The PDK used here is ASAP7 with modified .lib files: the timing, capacitance and power values were changed, while the .lef, .gds and wire RC files are unchanged. All results below are for the modified .lib, and differ from what the original PDK gives.

## src/rtl/regfile_pkg.sv

```systemverilog
// Shared constants and helpers for the parametrised register file.
// Provides default geometry, an address-width helper and packed-slice indexing.
package regfile_pkg;

    localparam int DEF_WIDTH  = 32'sd32;
    localparam int DEF_DEPTH  = 32'sd32;
    localparam int DEF_NUM_RD = 32'sd2;

    // Address width for a given entry count, never narrower than one bit
    function automatic int clog2(input int value);
        int r;
        r = 32'sd0;
        for (int i = 32'sd0; i < 32'sd31; i++) begin
            if ((32'sd1 << i) < value) begin
                r = i + 32'sd1;
            end
        end
        return (r < 32'sd1) ? 32'sd1 : r;
    endfunction

    // Low bit of slice idx in a packed vector of w-bit fields
    function automatic int sliceLo(input int idx, input int w);
        return idx * w;
    endfunction

endpackage

```

## src/rtl/regfile_read_port.sv

```systemverilog
// One read port of the register file: address decode, optional bypass
// from the write port and the optional output register.
module regfile_read_port
    import regfile_pkg::*;
#(
    parameter int WIDTH    = DEF_WIDTH,
    parameter int DEPTH    = DEF_DEPTH,
    parameter int ADDR_W   = clog2(DEF_DEPTH),
    parameter int RD_REG   = 32'sd1,
    parameter int BYPASS   = 32'sd1,
    parameter int ZERO_REG = 32'sd0
) (
    input  logic                   clk,
    input  logic                   reset,
    input  logic [DEPTH*WIDTH-1:0] entries,
    input  logic                   wrLegal,
    input  logic [ADDR_W-1:0]      wrAddr,
    input  logic [WIDTH-1:0]       writeData,
    input  logic                   rdEn,
    input  logic [ADDR_W-1:0]      rdAddr,
    output logic [WIDTH-1:0]       rdData,
    output logic                   rdValid
);

    localparam int              AW1     = ADDR_W + 32'sd1;
    localparam logic [ADDR_W:0] DEPTH_V = AW1'(DEPTH);

    logic [WIDTH-1:0] readVal_s;
    logic             inRange_s;

    // Select the addressed entry; out-of-range and hardwired-zero reads return 0
    always_comb begin
        readVal_s = {WIDTH{1'b0}};
        inRange_s = ({1'b0, rdAddr} < DEPTH_V);
        if (!inRange_s) begin
            readVal_s = {WIDTH{1'b0}};
        end else if ((ZERO_REG != 32'sd0) && (rdAddr == {ADDR_W{1'b0}})) begin
            readVal_s = {WIDTH{1'b0}};
        end else begin
            readVal_s = entries[int'(rdAddr) * WIDTH +: WIDTH];
        end
    end

    if (RD_REG != 32'sd0) begin : gRegistered
        logic [WIDTH-1:0] rdData_r;
        logic             rdValid_r;
        logic             bypassHit_s;

        // wrLegal already excludes reload cycles, so reloads never forward
        always_comb begin
            bypassHit_s = (BYPASS != 32'sd0) && wrLegal && (wrAddr == rdAddr);
        end

        // Output register: data captured only on enabled reads, valid every cycle
        always_ff @(posedge clk) begin
            if (reset) begin
                rdData_r  <= {WIDTH{1'b0}};
                rdValid_r <= 1'b0;
            end else begin
                rdValid_r <= rdEn;
                if (rdEn) begin
                    rdData_r <= bypassHit_s ? writeData : readVal_s;
                end
            end
        end

        assign rdData  = rdData_r;
        assign rdValid = rdValid_r;
    end else begin : gComb
        assign rdData  = readVal_s;
        assign rdValid = rdEn;
    end

endmodule

```

## src/rtl/register_file_param.sv

```systemverilog
// Parametrised register file: write decoder, entry array with per-entry
// reset values, dirty bitmap, reload command and NUM_RD read ports.
module register_file_param
    import regfile_pkg::*;
#(
    parameter  int WIDTH    = DEF_WIDTH,
    parameter  int DEPTH    = DEF_DEPTH,
    parameter  int NUM_RD   = DEF_NUM_RD,
    parameter  int RD_REG   = 32'sd1,
    parameter  int BYPASS   = 32'sd1,
    parameter  int ZERO_REG = 32'sd0,
    localparam int ADDR_W   = clog2(DEPTH)
) (
    input  logic                    clk,
    input  logic                    reset,
    input  logic [DEPTH*WIDTH-1:0]  initData,
    input  logic                    reload,
    input  logic                    regWrite,
    input  logic [ADDR_W-1:0]       wrAddr,
    input  logic [WIDTH-1:0]        writeData,
    input  logic [NUM_RD-1:0]       rdEn,
    input  logic [NUM_RD*ADDR_W-1:0] rdAddr,
    output logic [NUM_RD*WIDTH-1:0] rdData,
    output logic [NUM_RD-1:0]       rdValid,
    output logic [DEPTH-1:0]        dirty
);

    localparam int              AW1     = ADDR_W + 32'sd1;
    localparam logic [ADDR_W:0] DEPTH_V = AW1'(DEPTH);

    logic [WIDTH-1:0]       entry_r [DEPTH];
    logic [WIDTH-1:0]       initVal_s [DEPTH];
    logic [DEPTH*WIDTH-1:0] entriesFlat_s;
    logic [DEPTH-1:0]       wrDec_s;
    logic [DEPTH-1:0]       dirty_r;
    logic                   wrLegal_s;

    // Write qualification and one-hot decode of the encoded write address
    always_comb begin
        wrDec_s   = {DEPTH{1'b0}};
        wrLegal_s = regWrite && !reload && ({1'b0, wrAddr} < DEPTH_V) &&
                    !((ZERO_REG != 32'sd0) && (wrAddr == {ADDR_W{1'b0}}));
        for (int i = 32'sd0; i < DEPTH; i++) begin
            wrDec_s[i] = wrLegal_s && (wrAddr == ADDR_W'(i));
        end
    end

    // Per-entry reset/reload values and the flattened array view for the read ports
    always_comb begin
        entriesFlat_s = {(DEPTH*WIDTH){1'b0}};
        for (int i = 32'sd0; i < DEPTH; i++) begin
            if ((ZERO_REG != 32'sd0) && (i == 32'sd0)) begin
                initVal_s[i] = {WIDTH{1'b0}};
            end else begin
                initVal_s[i] = initData[sliceLo(i, WIDTH) +: WIDTH];
            end
            entriesFlat_s[sliceLo(i, WIDTH) +: WIDTH] = entry_r[i];
        end
    end

    // Entry array: reset and reload restore initial values, otherwise decoded writes
    always_ff @(posedge clk) begin
        for (int i = 32'sd0; i < DEPTH; i++) begin
            if (reset || reload) begin
                entry_r[i] <= initVal_s[i];
            end else if (wrDec_s[i]) begin
                entry_r[i] <= writeData;
            end
        end
    end

    // Dirty bitmap accumulates legal writes until the next reset or reload
    always_ff @(posedge clk) begin
        if (reset || reload) begin
            dirty_r <= {DEPTH{1'b0}};
        end else begin
            dirty_r <= dirty_r | wrDec_s;
        end
    end

    assign dirty = dirty_r;

    for (genvar p = 0; p < NUM_RD; p++) begin : gPort
        regfile_read_port #(
            .WIDTH   (WIDTH),
            .DEPTH   (DEPTH),
            .ADDR_W  (ADDR_W),
            .RD_REG  (RD_REG),
            .BYPASS  (BYPASS),
            .ZERO_REG(ZERO_REG)
        ) uPort (
            .clk      (clk),
            .reset    (reset),
            .entries  (entriesFlat_s),
            .wrLegal  (wrLegal_s),
            .wrAddr   (wrAddr),
            .writeData(writeData),
            .rdEn     (rdEn[p]),
            .rdAddr   (rdAddr[sliceLo(p, ADDR_W) +: ADDR_W]),
            .rdData   (rdData[sliceLo(p, WIDTH) +: WIDTH]),
            .rdValid  (rdValid[p])
        );
    end

endmodule

```

## config.mk

```make
export PLATFORM = asap7
export DESIGN_NAME = register_file_param
export DESIGN_NICKNAME = d
export VERILOG_FILES = /design/src/rtl/regfile_pkg.sv /design/src/rtl/regfile_read_port.sv /design/src/rtl/register_file_param.sv
export SDC_FILE = /design/constraint.sdc
export NUM_CORES = 2
export LEC_CHECK = 0
export ABC_AREA = 0
export BC_NLDM_LIB_FILES = /design/modified/asap7sc7p5t_AO_RVT_FF_nldm_211120.lib /design/modified/asap7sc7p5t_INVBUF_RVT_FF_nldm_220122.lib /design/modified/asap7sc7p5t_OA_RVT_FF_nldm_211120.lib /design/modified/asap7sc7p5t_SIMPLE_RVT_FF_nldm_211120.lib /design/modified/asap7sc7p5t_SEQ_RVT_FF_nldm_220123.lib
export BUFFER_PORTS_ARGS = -buffer_cell BUFx2_ASAP7_75t_R
export CAP_MARGIN = 15
export CORE_MARGIN = 2.5
export CORE_UTILIZATION = 49
export CORNER = BC
export DETAILED_ROUTE_END_ITERATION = 16
export PLACE_DENSITY = 0.84
export SLEW_MARGIN = 20
export SYNTH_ARGS = -nofsm -noshare
export SYNTH_HDL_FRONTEND = slang
export SYNTH_HIERARCHICAL = 1
export SYNTH_MINIMUM_KEEP_SIZE = 0
export SYNTH_SLANG_ARGS = --single-unit
```

## constraint.sdc

```tcl
# times in ps, capacitances in fF
create_clock -name clk -period 270 [get_ports clk]
set_input_delay 81 -clock clk [delete_from_list [all_inputs] [get_ports clk]]
set_output_delay 81 -clock clk [all_outputs]
set_load 5 [all_outputs]
```

## asap7_excerpts/config.mk

```make
# Some lines of asap7/config.mk
# A value set with ?= is a default, which the design's own settings replace.
export DONT_USE_CELLS          = *x1p*_ASAP7* *xp*_ASAP7*
export DONT_USE_CELLS          += SDF* ICG*
export MIN_ROUTING_LAYER       ?= M2
export MIN_CLK_ROUTING_LAYER   ?= M4
export MAX_ROUTING_LAYER       ?= M7
```

## asap7_excerpts/tech.lef

```lef
# Some lines of asap7/lef/asap7_tech_1x_201209.lef
LAYER M1
  TYPE ROUTING ;
  DIRECTION VERTICAL ;
  PITCH 0.036 ;
  WIDTH 0.018 ;
END M1
LAYER M2
  TYPE ROUTING ;
  DIRECTION HORIZONTAL ;
  WIDTH 0.018 ;
  PITCH 0.045 0.036 ;
END M2
LAYER M3
  TYPE ROUTING ;
  DIRECTION VERTICAL ;
  PITCH 0.036 ;
  WIDTH 0.018 ;
END M3
LAYER M4
  TYPE ROUTING ;
  DIRECTION HORIZONTAL ;
  PITCH 0.048 ;
  WIDTH 0.024 ;
END M4
LAYER M5
  TYPE ROUTING ;
  DIRECTION VERTICAL ;
  PITCH 0.048 ;
  WIDTH 0.024 ;
END M5
LAYER M6
  TYPE ROUTING ;
  DIRECTION HORIZONTAL ;
  PITCH 0.064 ;
  WIDTH 0.032 ;
END M6
LAYER M7
  TYPE ROUTING ;
  DIRECTION VERTICAL ;
  PITCH 0.064 ;
  WIDTH 0.032 ;
  TYPE ROUTING ;
  DIRECTION VERTICAL ;
END M7
# Some lines of asap7/lef/asap7sc7p5t_28_R_1x_220121a.lef
SITE asap7sc7p5t
  CLASS CORE ;
  SIZE 0.054 BY 0.270 ;
END asap7sc7p5t
```

## asap7_excerpts/setRC.tcl

```tcl
# Some lines of asap7/setRC.tcl
# Resistance in kohm and capacitance in fF, per um of wire. Final timing uses extracted values instead.
set_layer_rc -layer M2 -resistance 4.62311E-02 -capacitance 1.84542E-01
set_layer_rc -layer M3 -resistance 3.63251E-02 -capacitance 1.53955E-01
set_layer_rc -layer M4 -resistance 2.03083E-02 -capacitance 1.89434E-01
set_layer_rc -layer M5 -resistance 1.93005E-02 -capacitance 1.71593E-01
set_layer_rc -layer M6 -resistance 1.18619E-02 -capacitance 1.76146E-01
set_layer_rc -layer M7 -resistance 1.25311E-02 -capacitance 1.47030E-01
set_wire_rc -signal -resistance 3.23151E-02 -capacitance 1.73323E-01
set_wire_rc -clock -resistance 5.13971E-02 -capacitance 1.44549E-01
```

## asap7_excerpts/modified/cells.lib

```liberty
/* modified .lib (not the original values) */
/* An excerpt, not the whole library; the values are the modified ones that the flow read. Cells:
   for some kinds of gate, the type with the most instances after synthesis. Some cells of the worst
   setup path after synthesis are included. Delay tables are given for some arcs of that path, cut
   to the rows and columns near its slews and loads. Of an arc's conditions, only those that set its
   delay on the path are kept. The other tables are samples, cut to their first index points. All
   files have the units and conditions of the first. Everything else is left out. */
/* /design/modified/asap7sc7p5t_AO_RVT_FF_nldm_211120.lib (modified) */
library (asap7sc7p5t_AO_RVT_FF_nldm_211120) {
  delay_model : table_lookup;
  capacitive_load_unit (1,ff);
  leakage_power_unit : "1pW";
  time_unit : "1ps";
  voltage_unit : "1V";
  input_threshold_pct_fall : 50;
  input_threshold_pct_rise : 50;
  nom_voltage : 0.77;
  output_threshold_pct_fall : 50;
  output_threshold_pct_rise : 50;
  slew_lower_threshold_pct_fall : 10;
  slew_lower_threshold_pct_rise : 10;
  slew_upper_threshold_pct_fall : 90;
  slew_upper_threshold_pct_rise : 90;
  lu_table_template (delay_template_7x7_x1) {
    variable_1 : input_net_transition;
    variable_2 : total_output_net_capacitance;
  }
  power_lut_template (power_template_7x7_x1) {
    variable_1 : input_transition_time;
    variable_2 : total_output_net_capacitance;
  }
  cell (AO221x1_ASAP7_75t_R) {
    area : 0.1458;
    leakage_power () {
      value : 69.8707;
    }
    pin (Y) {
      direction : output;
      function : "(A1 * A2) + (B1 * B2) + (C)";
      max_capacitance : 46.08;
      timing () {
        related_pin : "A1";
        timing_sense : positive_unate;
        timing_type : combinational;
        cell_rise (delay_template_7x7_x1) {
          index_1 ("5, 10");
          index_2 ("0.72, 1.44");
          values ( \
            "16.7121, 18.8568", \
            "17.8358, 19.9833" \
          );
        }
      }
      internal_power () {
        related_pin : "C";
        when : "(!A1 * !A2 * !B1 * !B2)";
        rise_power (power_template_7x7_x1) {
          index_1 ("5, 10, 20");
          index_2 ("0.72, 1.44, 2.88");
          values ( \
            "0.113963, 0.118528, 0.1236", \
            "0.11062, 0.114971, 0.118962", \
            "0.107139, 0.109082, 0.113244" \
          );
        }
      }
    }
    pin (A1) {
      direction : input;
      capacitance : 0.676473;
    }
    pin (A2) {
      direction : input;
      capacitance : 0.632373;
    }
    pin (B1) {
      direction : input;
      capacitance : 0.735861;
    }
    pin (B2) {
      direction : input;
      capacitance : 0.693486;
    }
    pin (C) {
      direction : input;
      capacitance : 0.689391;
    }
  }
}
/* /design/modified/asap7sc7p5t_INVBUF_RVT_FF_nldm_220122.lib (modified) */
library (asap7sc7p5t_INVBUF_RVT_FF_nldm_211120) {
  lu_table_template (delay_template_7x7_x1) {
    variable_1 : input_net_transition;
    variable_2 : total_output_net_capacitance;
  }
  cell (BUFx2_ASAP7_75t_R) {
    area : 0.0729;
    leakage_power () {
      value : 83.4995;
    }
    pin (Y) {
      direction : output;
      function : "A";
      max_capacitance : 92.16;
      timing () {
        related_pin : "A";
        timing_sense : positive_unate;
        timing_type : combinational;
        cell_rise (delay_template_7x7_x1) {
          index_1 ("5, 10, 20");
          index_2 ("5.76, 11.52");
          values ( \
            "18.6695, 26.1967", \
            "20.1619, 27.6878", \
            "22.7886, 30.3134" \
          );
        }
      }
    }
    pin (A) {
      direction : input;
      capacitance : 0.571272;
    }
  }
  cell (INVx1_ASAP7_75t_R) {
    area : 0.04374;
    leakage_power () {
      value : 35.8778;
    }
    pin (Y) {
      direction : output;
      function : "!A";
      max_capacitance : 46.08;
      timing () {
        related_pin : "A";
        timing_sense : negative_unate;
        timing_type : combinational;
        cell_rise (delay_template_7x7_x1) {
          index_1 ("5, 10");
          index_2 ("1.44, 2.88, 5.76");
          values ( \
            "5.96865, 9.18842, 15.539", \
            "7.36882, 10.5741, 16.9578" \
          );
        }
      }
    }
    pin (A) {
      direction : input;
      capacitance : 0.916179;
    }
  }
}
/* /design/modified/asap7sc7p5t_OA_RVT_FF_nldm_211120.lib (modified) */
library (asap7sc7p5t_OA_RVT_FF_nldm_211120) {
  lu_table_template (delay_template_7x7_x1) {
    variable_1 : input_net_transition;
    variable_2 : total_output_net_capacitance;
  }
  power_lut_template (power_template_7x7_x1) {
    variable_1 : input_transition_time;
    variable_2 : total_output_net_capacitance;
  }
  cell (OA211x2_ASAP7_75t_R) {
    area : 0.11664;
    leakage_power () {
      value : 81.3038;
    }
    pin (Y) {
      direction : output;
      function : "(A1 * B * C) + (A2 * B * C)";
      max_capacitance : 92.16;
      timing () {
        related_pin : "C";
        timing_sense : positive_unate;
        timing_type : combinational;
        when : "(A1 * A2 * B)";
        cell_fall (delay_template_7x7_x1) {
          index_1 ("5, 10");
          index_2 ("1.44, 2.88");
          values ( \
            "37.7297, 41.7669", \
            "39.8521, 43.9077" \
          );
        }
      }
      internal_power () {
        related_pin : "C";
        when : "(!A1 * A2 * B)";
        rise_power (power_template_7x7_x1) {
          index_1 ("5, 10, 20");
          index_2 ("1.44, 2.88, 5.76");
          values ( \
            "0.324107, 0.33258, 0.345621", \
            "0.321102, 0.329288, 0.342441", \
            "0.317371, 0.324287, 0.32832" \
          );
        }
      }
    }
    pin (A1) {
      direction : input;
      capacitance : 0.579048;
    }
    pin (A2) {
      direction : input;
      capacitance : 0.610348;
    }
    pin (B) {
      direction : input;
      capacitance : 0.467608;
    }
    pin (C) {
      direction : input;
      capacitance : 0.478569;
    }
  }
}
/* /design/modified/asap7sc7p5t_SIMPLE_RVT_FF_nldm_211120.lib (modified) */
library (asap7sc7p5t_SIMPLE_RVT_FF_nldm_250407) {
  lu_table_template (delay_template_7x7) {
    variable_1 : input_net_transition;
    variable_2 : total_output_net_capacitance;
  }
  cell (AND3x1_ASAP7_75t_R) {
    area : 0.08748;
    cell_leakage_power : 46.4273;
    leakage_power () {
      value : 46.4273;
    }
    pin (Y) {
      direction : output;
      function : "(A * B * C)";
      max_capacitance : 46.08;
      timing () {
        related_pin : "A";
        timing_sense : positive_unate;
        timing_type : combinational;
        cell_rise (delay_template_7x7) {
          index_1 ("20, 40, 80");
          index_2 ("0.72, 1.44, 2.88, 5.76");
          values ( \
            "24.6098, 27.8401, 33.3668, 43.2891", \
            "28.8422, 32.1048, 37.774, 47.8972", \
            "34.8369, 38.1332, 43.7426, 53.8345" \
          );
        }
      }
    }
    pin (A) {
      direction : input;
      capacitance : 0.862385;
    }
    pin (B) {
      direction : input;
      capacitance : 0.80843;
    }
    pin (C) {
      direction : input;
      capacitance : 0.85195;
    }
  }
  cell (NAND2x1_ASAP7_75t_R) {
    area : 0.08748;
    cell_leakage_power : 90.5483;
    leakage_power () {
      value : 90.5483;
    }
    pin (Y) {
      direction : output;
      function : "(!A) + (!B)";
      max_capacitance : 46.08;
    }
    pin (A) {
      direction : input;
      capacitance : 1.0574;
    }
    pin (B) {
      direction : input;
      capacitance : 1.05894;
    }
  }
  cell (NAND3x1_ASAP7_75t_R) {
    area : 0.16038;
    pin (Y) {
      direction : output;
      function : "(!A) + (!B) + (!C)";
      max_capacitance : 46.08;
      timing () {
        related_pin : "A";
        timing_sense : negative_unate;
        timing_type : combinational;
        cell_rise (delay_template_7x7) {
          index_1 ("5, 10, 20, 40");
          index_2 ("0.72, 1.44, 2.88, 5.76");
          values ( \
            "10.4805, 13.6515, 19.6486, 31.1162", \
            "12.8316, 15.9264, 21.9283, 33.4964", \
            "16.4521, 20.3843, 26.7677, 38.3658", \
            "21.7209, 26.8163, 35.1035, 48.3748" \
          );
        }
      }
    }
    pin (A) {
      direction : input;
      capacitance : 1.39227;
    }
    pin (B) {
      direction : input;
      capacitance : 1.35432;
    }
    pin (C) {
      direction : input;
      capacitance : 1.30674;
    }
  }
  cell (NOR2x1_ASAP7_75t_R) {
    area : 0.08748;
    cell_leakage_power : 29.8174;
    leakage_power () {
      value : 29.8174;
    }
    pin (Y) {
      direction : output;
      function : "(!A * !B)";
      max_capacitance : 46.08;
      timing () {
        related_pin : "A";
        timing_sense : negative_unate;
        timing_type : combinational;
        cell_fall (delay_template_7x7) {
          index_1 ("10, 20, 40");
          index_2 ("0.72, 1.44, 2.88");
          values ( \
            "8.3051, 10.0711, 13.4658", \
            "10.5531, 12.7917, 16.5462", \
            "13.5844, 16.5303, 21.4097" \
          );
        }
      }
    }
    pin (A) {
      direction : input;
      capacitance : 1.51432;
    }
    pin (B) {
      direction : input;
      capacitance : 1.53482;
    }
  }
  cell (OR4x1_ASAP7_75t_R) {
    area : 0.10206;
    cell_leakage_power : 51.2176;
    leakage_power () {
      value : 51.2176;
    }
    pin (Y) {
      direction : output;
      function : "(A) + (B) + (C) + (D)";
      max_capacitance : 46.08;
      timing () {
        related_pin : "A";
        timing_sense : positive_unate;
        timing_type : combinational;
        cell_rise (delay_template_7x7) {
          index_1 ("5, 10");
          index_2 ("0.72, 1.44");
          values ( \
            "12.8884, 15.5496", \
            "14.73, 17.3943" \
          );
        }
      }
    }
    pin (A) {
      direction : input;
      capacitance : 0.630653;
    }
    pin (B) {
      direction : input;
      capacitance : 0.589099;
    }
    pin (C) {
      direction : input;
      capacitance : 0.587841;
    }
    pin (D) {
      direction : input;
      capacitance : 0.605225;
    }
  }
  cell (XNOR2x2_ASAP7_75t_R) {
    area : 0.16038;
    cell_leakage_power : 117.317;
    leakage_power () {
      value : 117.317;
    }
    pin (Y) {
      direction : output;
      function : "(A * B) + (!A * !B)";
      max_capacitance : 92.16;
      timing () {
        related_pin : "A";
        timing_sense : non_unate;
        timing_type : combinational;
        cell_rise (delay_template_7x7) {
          index_1 ("5, 10, 20");
          index_2 ("1.44, 2.88, 5.76");
          values ( \
            "18.0397, 20.0123, 23.5539", \
            "19.0449, 21.0222, 24.5603", \
            "20.8042, 22.779, 26.3262" \
          );
        }
      }
    }
    pin (A) {
      direction : input;
      capacitance : 1.42856;
    }
    pin (B) {
      direction : input;
      capacitance : 1.33893;
    }
  }
}
/* /design/modified/asap7sc7p5t_SEQ_RVT_FF_nldm_220123.lib (modified) */
library (asap7sc7p5t_SEQ_RVT_FF_nldm_220123) {
  lu_table_template (delay_template_7x7) {
    variable_1 : input_net_transition;
    variable_2 : total_output_net_capacitance;
  }
  power_lut_template (passive_power_template_7x1) {
    variable_1 : input_transition_time;
  }
  cell (DFFHQNx1_ASAP7_75t_R) {
    area : 0.2916;
    leakage_power () {
      value : 155.219;
    }
    pin (QN) {
      direction : output;
      function : "IQN";
      max_capacitance : 46.08;
      timing () {
        related_pin : "CLK";
        timing_sense : non_unate;
        timing_type : rising_edge;
        cell_rise (delay_template_7x7) {
          index_1 ("5, 10, 20");
          index_2 ("0.72, 1.44, 2.88");
          values ( \
            "28.0166, 30.7815, 35.3023", \
            "29.3221, 32.054, 36.5799", \
            "31.4501, 34.2167, 38.7367" \
          );
        }
      }
    }
    pin (CLK) {
      direction : input;
      capacitance : 0.51679;
      internal_power () {
        when : "(!D * !QN)";
        fall_power (passive_power_template_7x1) {
          index_1 ("5, 10, 20");
          values ( \
            "0.802932, 0.796451, 0.790682" \
          );
        }
      }
    }
    pin (D) {
      direction : input;
      capacitance : 0.615136;
    }
    ff (IQN,IQNN) {
      clocked_on : "CLK";
      next_state : "!D";
    }
  }
}
```

# results with the modified .lib
# Use of the excerpt's cells after synthesis
[synth_cells_by_type]
columns = ["lib_cell", "n", "total_area_um2"]
rows = [
  ["INVx1", 1896, 82.931],
  ["OA211x2", 1638, 191.056],
  ["DFFHQNx1", 1122, 327.175],
  ["AO221x1", 1048, 152.798],
  ["BUFx2", 846, 61.673],
  ["NAND2x1", 740, 64.735],
  ["AND3x1", 362, 31.668],
  ["OR4x1", 205, 20.922],
  ["NOR2x1", 50, 4.374],
  ["XNOR2x2", 10, 1.604],
  ["NAND3x1", 2, 0.321],
  ["types not in the excerpt (24)", 1134, 123.711],
  ["all cells", 9053, 1062.969],
]

# Worst setup path after synthesis, arc by arc
# Ideal clock, no wire load.
[synth_path_start]
path_type = "input port to flip-flop"
port_arrival_ps = 81.0
[synth_path_arcs]
columns = ["lib_cell", "arc", "edges", "in_slew_ps", "fanout", "output_load_fF", "cell_delay_ps"]
rows = [
  ["INVx1", "A to Y", "fall to rise", 0.0, 3, 1.83, 5.4],
  ["BUFx2", "A to Y", "rise to rise", 9.9, 10, 6.62, 21.2],
  ["NOR2x1", "A to Y", "rise to fall", 21.8, 2, 1.73, 13.9],
  ["AND4x2", "A to Y", "fall to fall", 15.7, 2, 2.25, 20.7],
  ["NAND3x1", "A to Y", "fall to rise", 10.8, 2, 1.70, 17.4],
  ["AND3x1", "C to Y", "rise to rise", 29.8, 1, 0.57, 23.9],
  ["BUFx2", "A to Y", "rise to rise", 10.7, 9, 7.41, 22.5],
  ["AND3x1", "A to Y", "rise to rise", 24.1, 1, 1.46, 28.8],
  ["NOR2x1", "A to Y", "rise to fall", 17.0, 1, 0.47, 9.1],
  ["OA211x2", "C to Y", "fall to fall", 9.2, 1, 0.61, 37.2],
]
[synth_path_end]
arrival_time_ps = 281.3
required_ps = 260.4
path_slack_ps = -20.8

# results with the modified .lib
==> results.py <==
metrics = {
    "power_and_ir_drop": {
        "finalPower_mw": 19.4,
        "peakVddDrop_mv": 10.5,
        "power.density_nw_per_um2": 15800,
        "leakage_nw": 707,
    },
    "setup_path": {
        "crit_type": "input port to flip-flop",
        "crit_path_cell_trace": "BUFx8 -> BUFx4f -> BUFx6f -> NAND2x1 -> OA211x2 -> OR4x2 -> AO22x1 -> OR3x1 -> AOI221x1",
        "worstPathArrival_ps": 350,
        "slowest_stage": "OR4x2",
        "crit_family": "simple AND/OR/NAND/NOR gates",
        "start_kind": "input port",
        "crit_path_end_kind": "flip-flop",
        "path_buf_inv": 3,
        "worstPathMaxFanout": 25,
        "critPathRequiredTime_ps": 334,
        "cpPeakStageDelay_ps": 52,
    },
    "floorplanning": {
        "io_pins": 1175,
        "initial_core_util_pct": 49.5,
        "core-area_um2": 2150,
        "die_x_um": 51.6,
        "die_y_um": 51.6,
        "die_area_um2": 2660,
        "rows": 171,
    },
    "worst_hold_path": {
        "hold_path_class": "input port to flip-flop",
    },
    "synthesis": {
        "yosys_warnings": 34,
        "synth_xor_area_share_pct": 0.151,
        "syn_area_um2": 1060,
        "async_reset_ff_share_pct": 0,
        "syn_inst": 9053,
        "yosysMostFrequentCell": "INVx1",
        "synth_comb_area_leader": "compound AO/OA/AOI/OAI gates",
        "synth_top_cell_area_share_pct": 30.8,
        "ys_seq_area_share_pct": 30.8,
        "synth-seq-cells": 1122,
        "synth_area_per_cell_um2": 0.117,
        "synthesis.nets": 10100,
        "yosysUniqueCellTypes": 35,
        "ys.flop_type": "DFFHQNx1",
        "ys_top_cells_by_count": "1,896 x INVx1, 1,638 x OA211x2, 1,122 x DFFHQNx1",
        "yosys.area.top_type": "DFFHQNx1",
        "synth_area_leaders": "DFFHQNx1 31%, OA211x2 18%, AO221x1 14%",
        "synth_compound_area_share_pct": 37.8,
        "yosys.area_share.simple_pct": 15.7,
        "synth-adder-area-share_pct": 0,
    },
    "clock_network": {
        "clock_latency_ps": 83,
        "ctsHoldBuffers": 0,
        "cts.path.max_buffers": 3,
        "cts_sinks": 1122,
        "numCtsBuffers": 58,
        "clk_transition_reported_paths_ps": 18,
        "cts_tree": "done",
        "clk_root_buffer_cell": "BUFx16f",
        "htree_num_levels": 2,
    },
    "route": {
        "drc": 0,
        "route.m4.wl_um": 13400,
        "drtPass1Iterations": 8,
        "ant_nets": 0,
        "m3_length_um": 20100,
        "vias_per_cell": 10.2,
        "drt_iter0_drc": 6297,
        "dr_total_vias": 109000,
        "routed_wirelength_um": 51700,
        "wl_m2_um": 11200,
        "wire_per_inst_um": 4.85,
    },
    "layout": {
        "design_area_um2": 1230,
        "nets": 11300,
        "flow.area_growth_from_synthesis_pct": 15.3,
        "insertedDiodeCount": 0,
        "final.fill_count": 9986,
        "drive_gt1_share_pct": 41.8,
    },
    "timing": {
        "holdWs_ps": 12.0,
        "setup_ws_ps": -16.0,
        "fin_skew_ps": 10.3,
        "fin_crit_ps": 286,
        "finalSetupViolations": 40,
        "hold_viol": 0,
        "fmax_mhz": 3500,
        "drv_slew": 0,
        "rsz0062_at_grt": "true",
        "period_share_pct": 106,
        "slew_headroom_pct": 47.7,
        "max_slew.worst_pin.slew_ps": 167,
    },
    "outcome": {
        "violations": "negative setup slack",
        "status": "complete, but fails checks",
    },
    "global_route": {
        "grt-ovfl-total": 0,
        "grt.total_usage_pct": 21.7,
        "grt_pass1_vias": 87500,
        "grt_first_pass_wirelength_um": 66800,
        "grt_max_degree": 84,
    },
    "placement": {
        "placed_area_um2": 1190,
        "port_buffers": 1174,
        "dpl.hpwl_um": 41900,
        "gp_congestion": 0.752,
    },
    "run": {
        "cap_violations": 0,
    },
}
-- cell families after synthesis --
logic type / count (synthesis)
AOI/OAI and AO/OA: 3146
buffers and inverters: 2946
and+or+nand+nor: 1829
DFF: 1122
xor gates and xnor gates: 10
-- final timing paths --
check                        from                        to  slack, ps  cells after the start
setup / recovery        rdAddr[5]  gPort[1].uPort/rdData[9]        -16                      9
hold / removal      initData[177]           entry_r[0][177]         12                      2
setup reg to reg  entry_r[1][482]  gPort[0].uPort/rdData[2]         26                      8
hold reg to reg         dirty[14]                 dirty[14]         35                      1
-- sequential cells by signal (all words and copies together), names as in the netlist --
signal / cells
entry_r: 1024
gPort.uPort/rdValid: 2
gPort.uPort/rdData: 64
dirty: 32
-- power breakdown --
group | switching (mW) | internal, mW
Sequential | 0.229 | 7.43
Clock | 2.49 | 3.78
Combinational | 2.88 | 2.57
-- cells in the final DEF (no fill, tap or decap), types with 122 or more instances in the layout --
| master | Yosys | routed |
|---|---|---|
| BUFx3 | 144 | 449 |
| AOI211x1 | 122 | 122 |
| AO21x1 | 188 | 188 |
| OR4x1 | 205 | 191 |
| NAND2x1 | 740 | 736 |
| INVx1 | 1896 | 1894 |
| DFFHQNx1 | 1122 | 1122 |
| AND2x2 | 204 | 204 |
| BUFx2 | 846 | 1174 |
| AND3x1 | 362 | 362 |
| OA211x2 | 1638 | 1638 |
| BUFx6f | 28 | 441 |
| OR2x2 | 129 | 128 |
| AO221x1 | 1048 | 1048 |
-- worst register-to-register path, stage by stage (launching register included) --
cell and delay [ps]:
DFFHQNx1 31, INVx1 15, NAND2x1 12, OA211x2 40
OR5x1 51, BUFx3 21, AND3x1 19, OR3x1 29
AOI221x1 10
-- per-stage QoR --
| step | util, % | setup TNS, ps | std cells | setup slack [ps] |
|---|---|---|---|---|
| floorplan | - | -671 | 9053 | -12.7 |
| global placement | 55.2 | -24322 | 10500 | -79.1 |
| detailed placement | 55.2 | -25909 | 10500 | -79.9 |
| CTS | 56.7 | 0 | 10600 | 1.79 |
| global route | 57.1 | -54.3 | 10700 | -6.70 |
| finish | 57.1 | -260 | 10700 | -16.0 |
-- layer usage --
layer	part of all wire, %	vias up	track usage (%)
M4	26	3471	17.8
M5	13	303	15.2
M3	39	17000	36.9
M6	0.46	25	0.166
M7	0.16	-	0.259
M1	-	34600	-
M2	22	53200	38.4
-- repair_timing --
action                                  CTS  global route
resized for setup                         0            75
setup buffers                             0            25
endpoints found under the setup margin    0            50
-- cell type report --
class                   count  area, um2  share of cell area (%)
multi-input cells        4985        572                    46.7
inverters                1902       83.7                    6.83
repair inverters            2      0.248                  0.0202
flip-flops and latches   1122        327                    26.7
well taps                 428       12.5                    1.02
repair buffers           2106        199                    16.2
clock buffers              76       28.3                    2.31
clock inverters            33       2.76                   0.225
No activity file was read; power rests on OpenSTA's default activity.
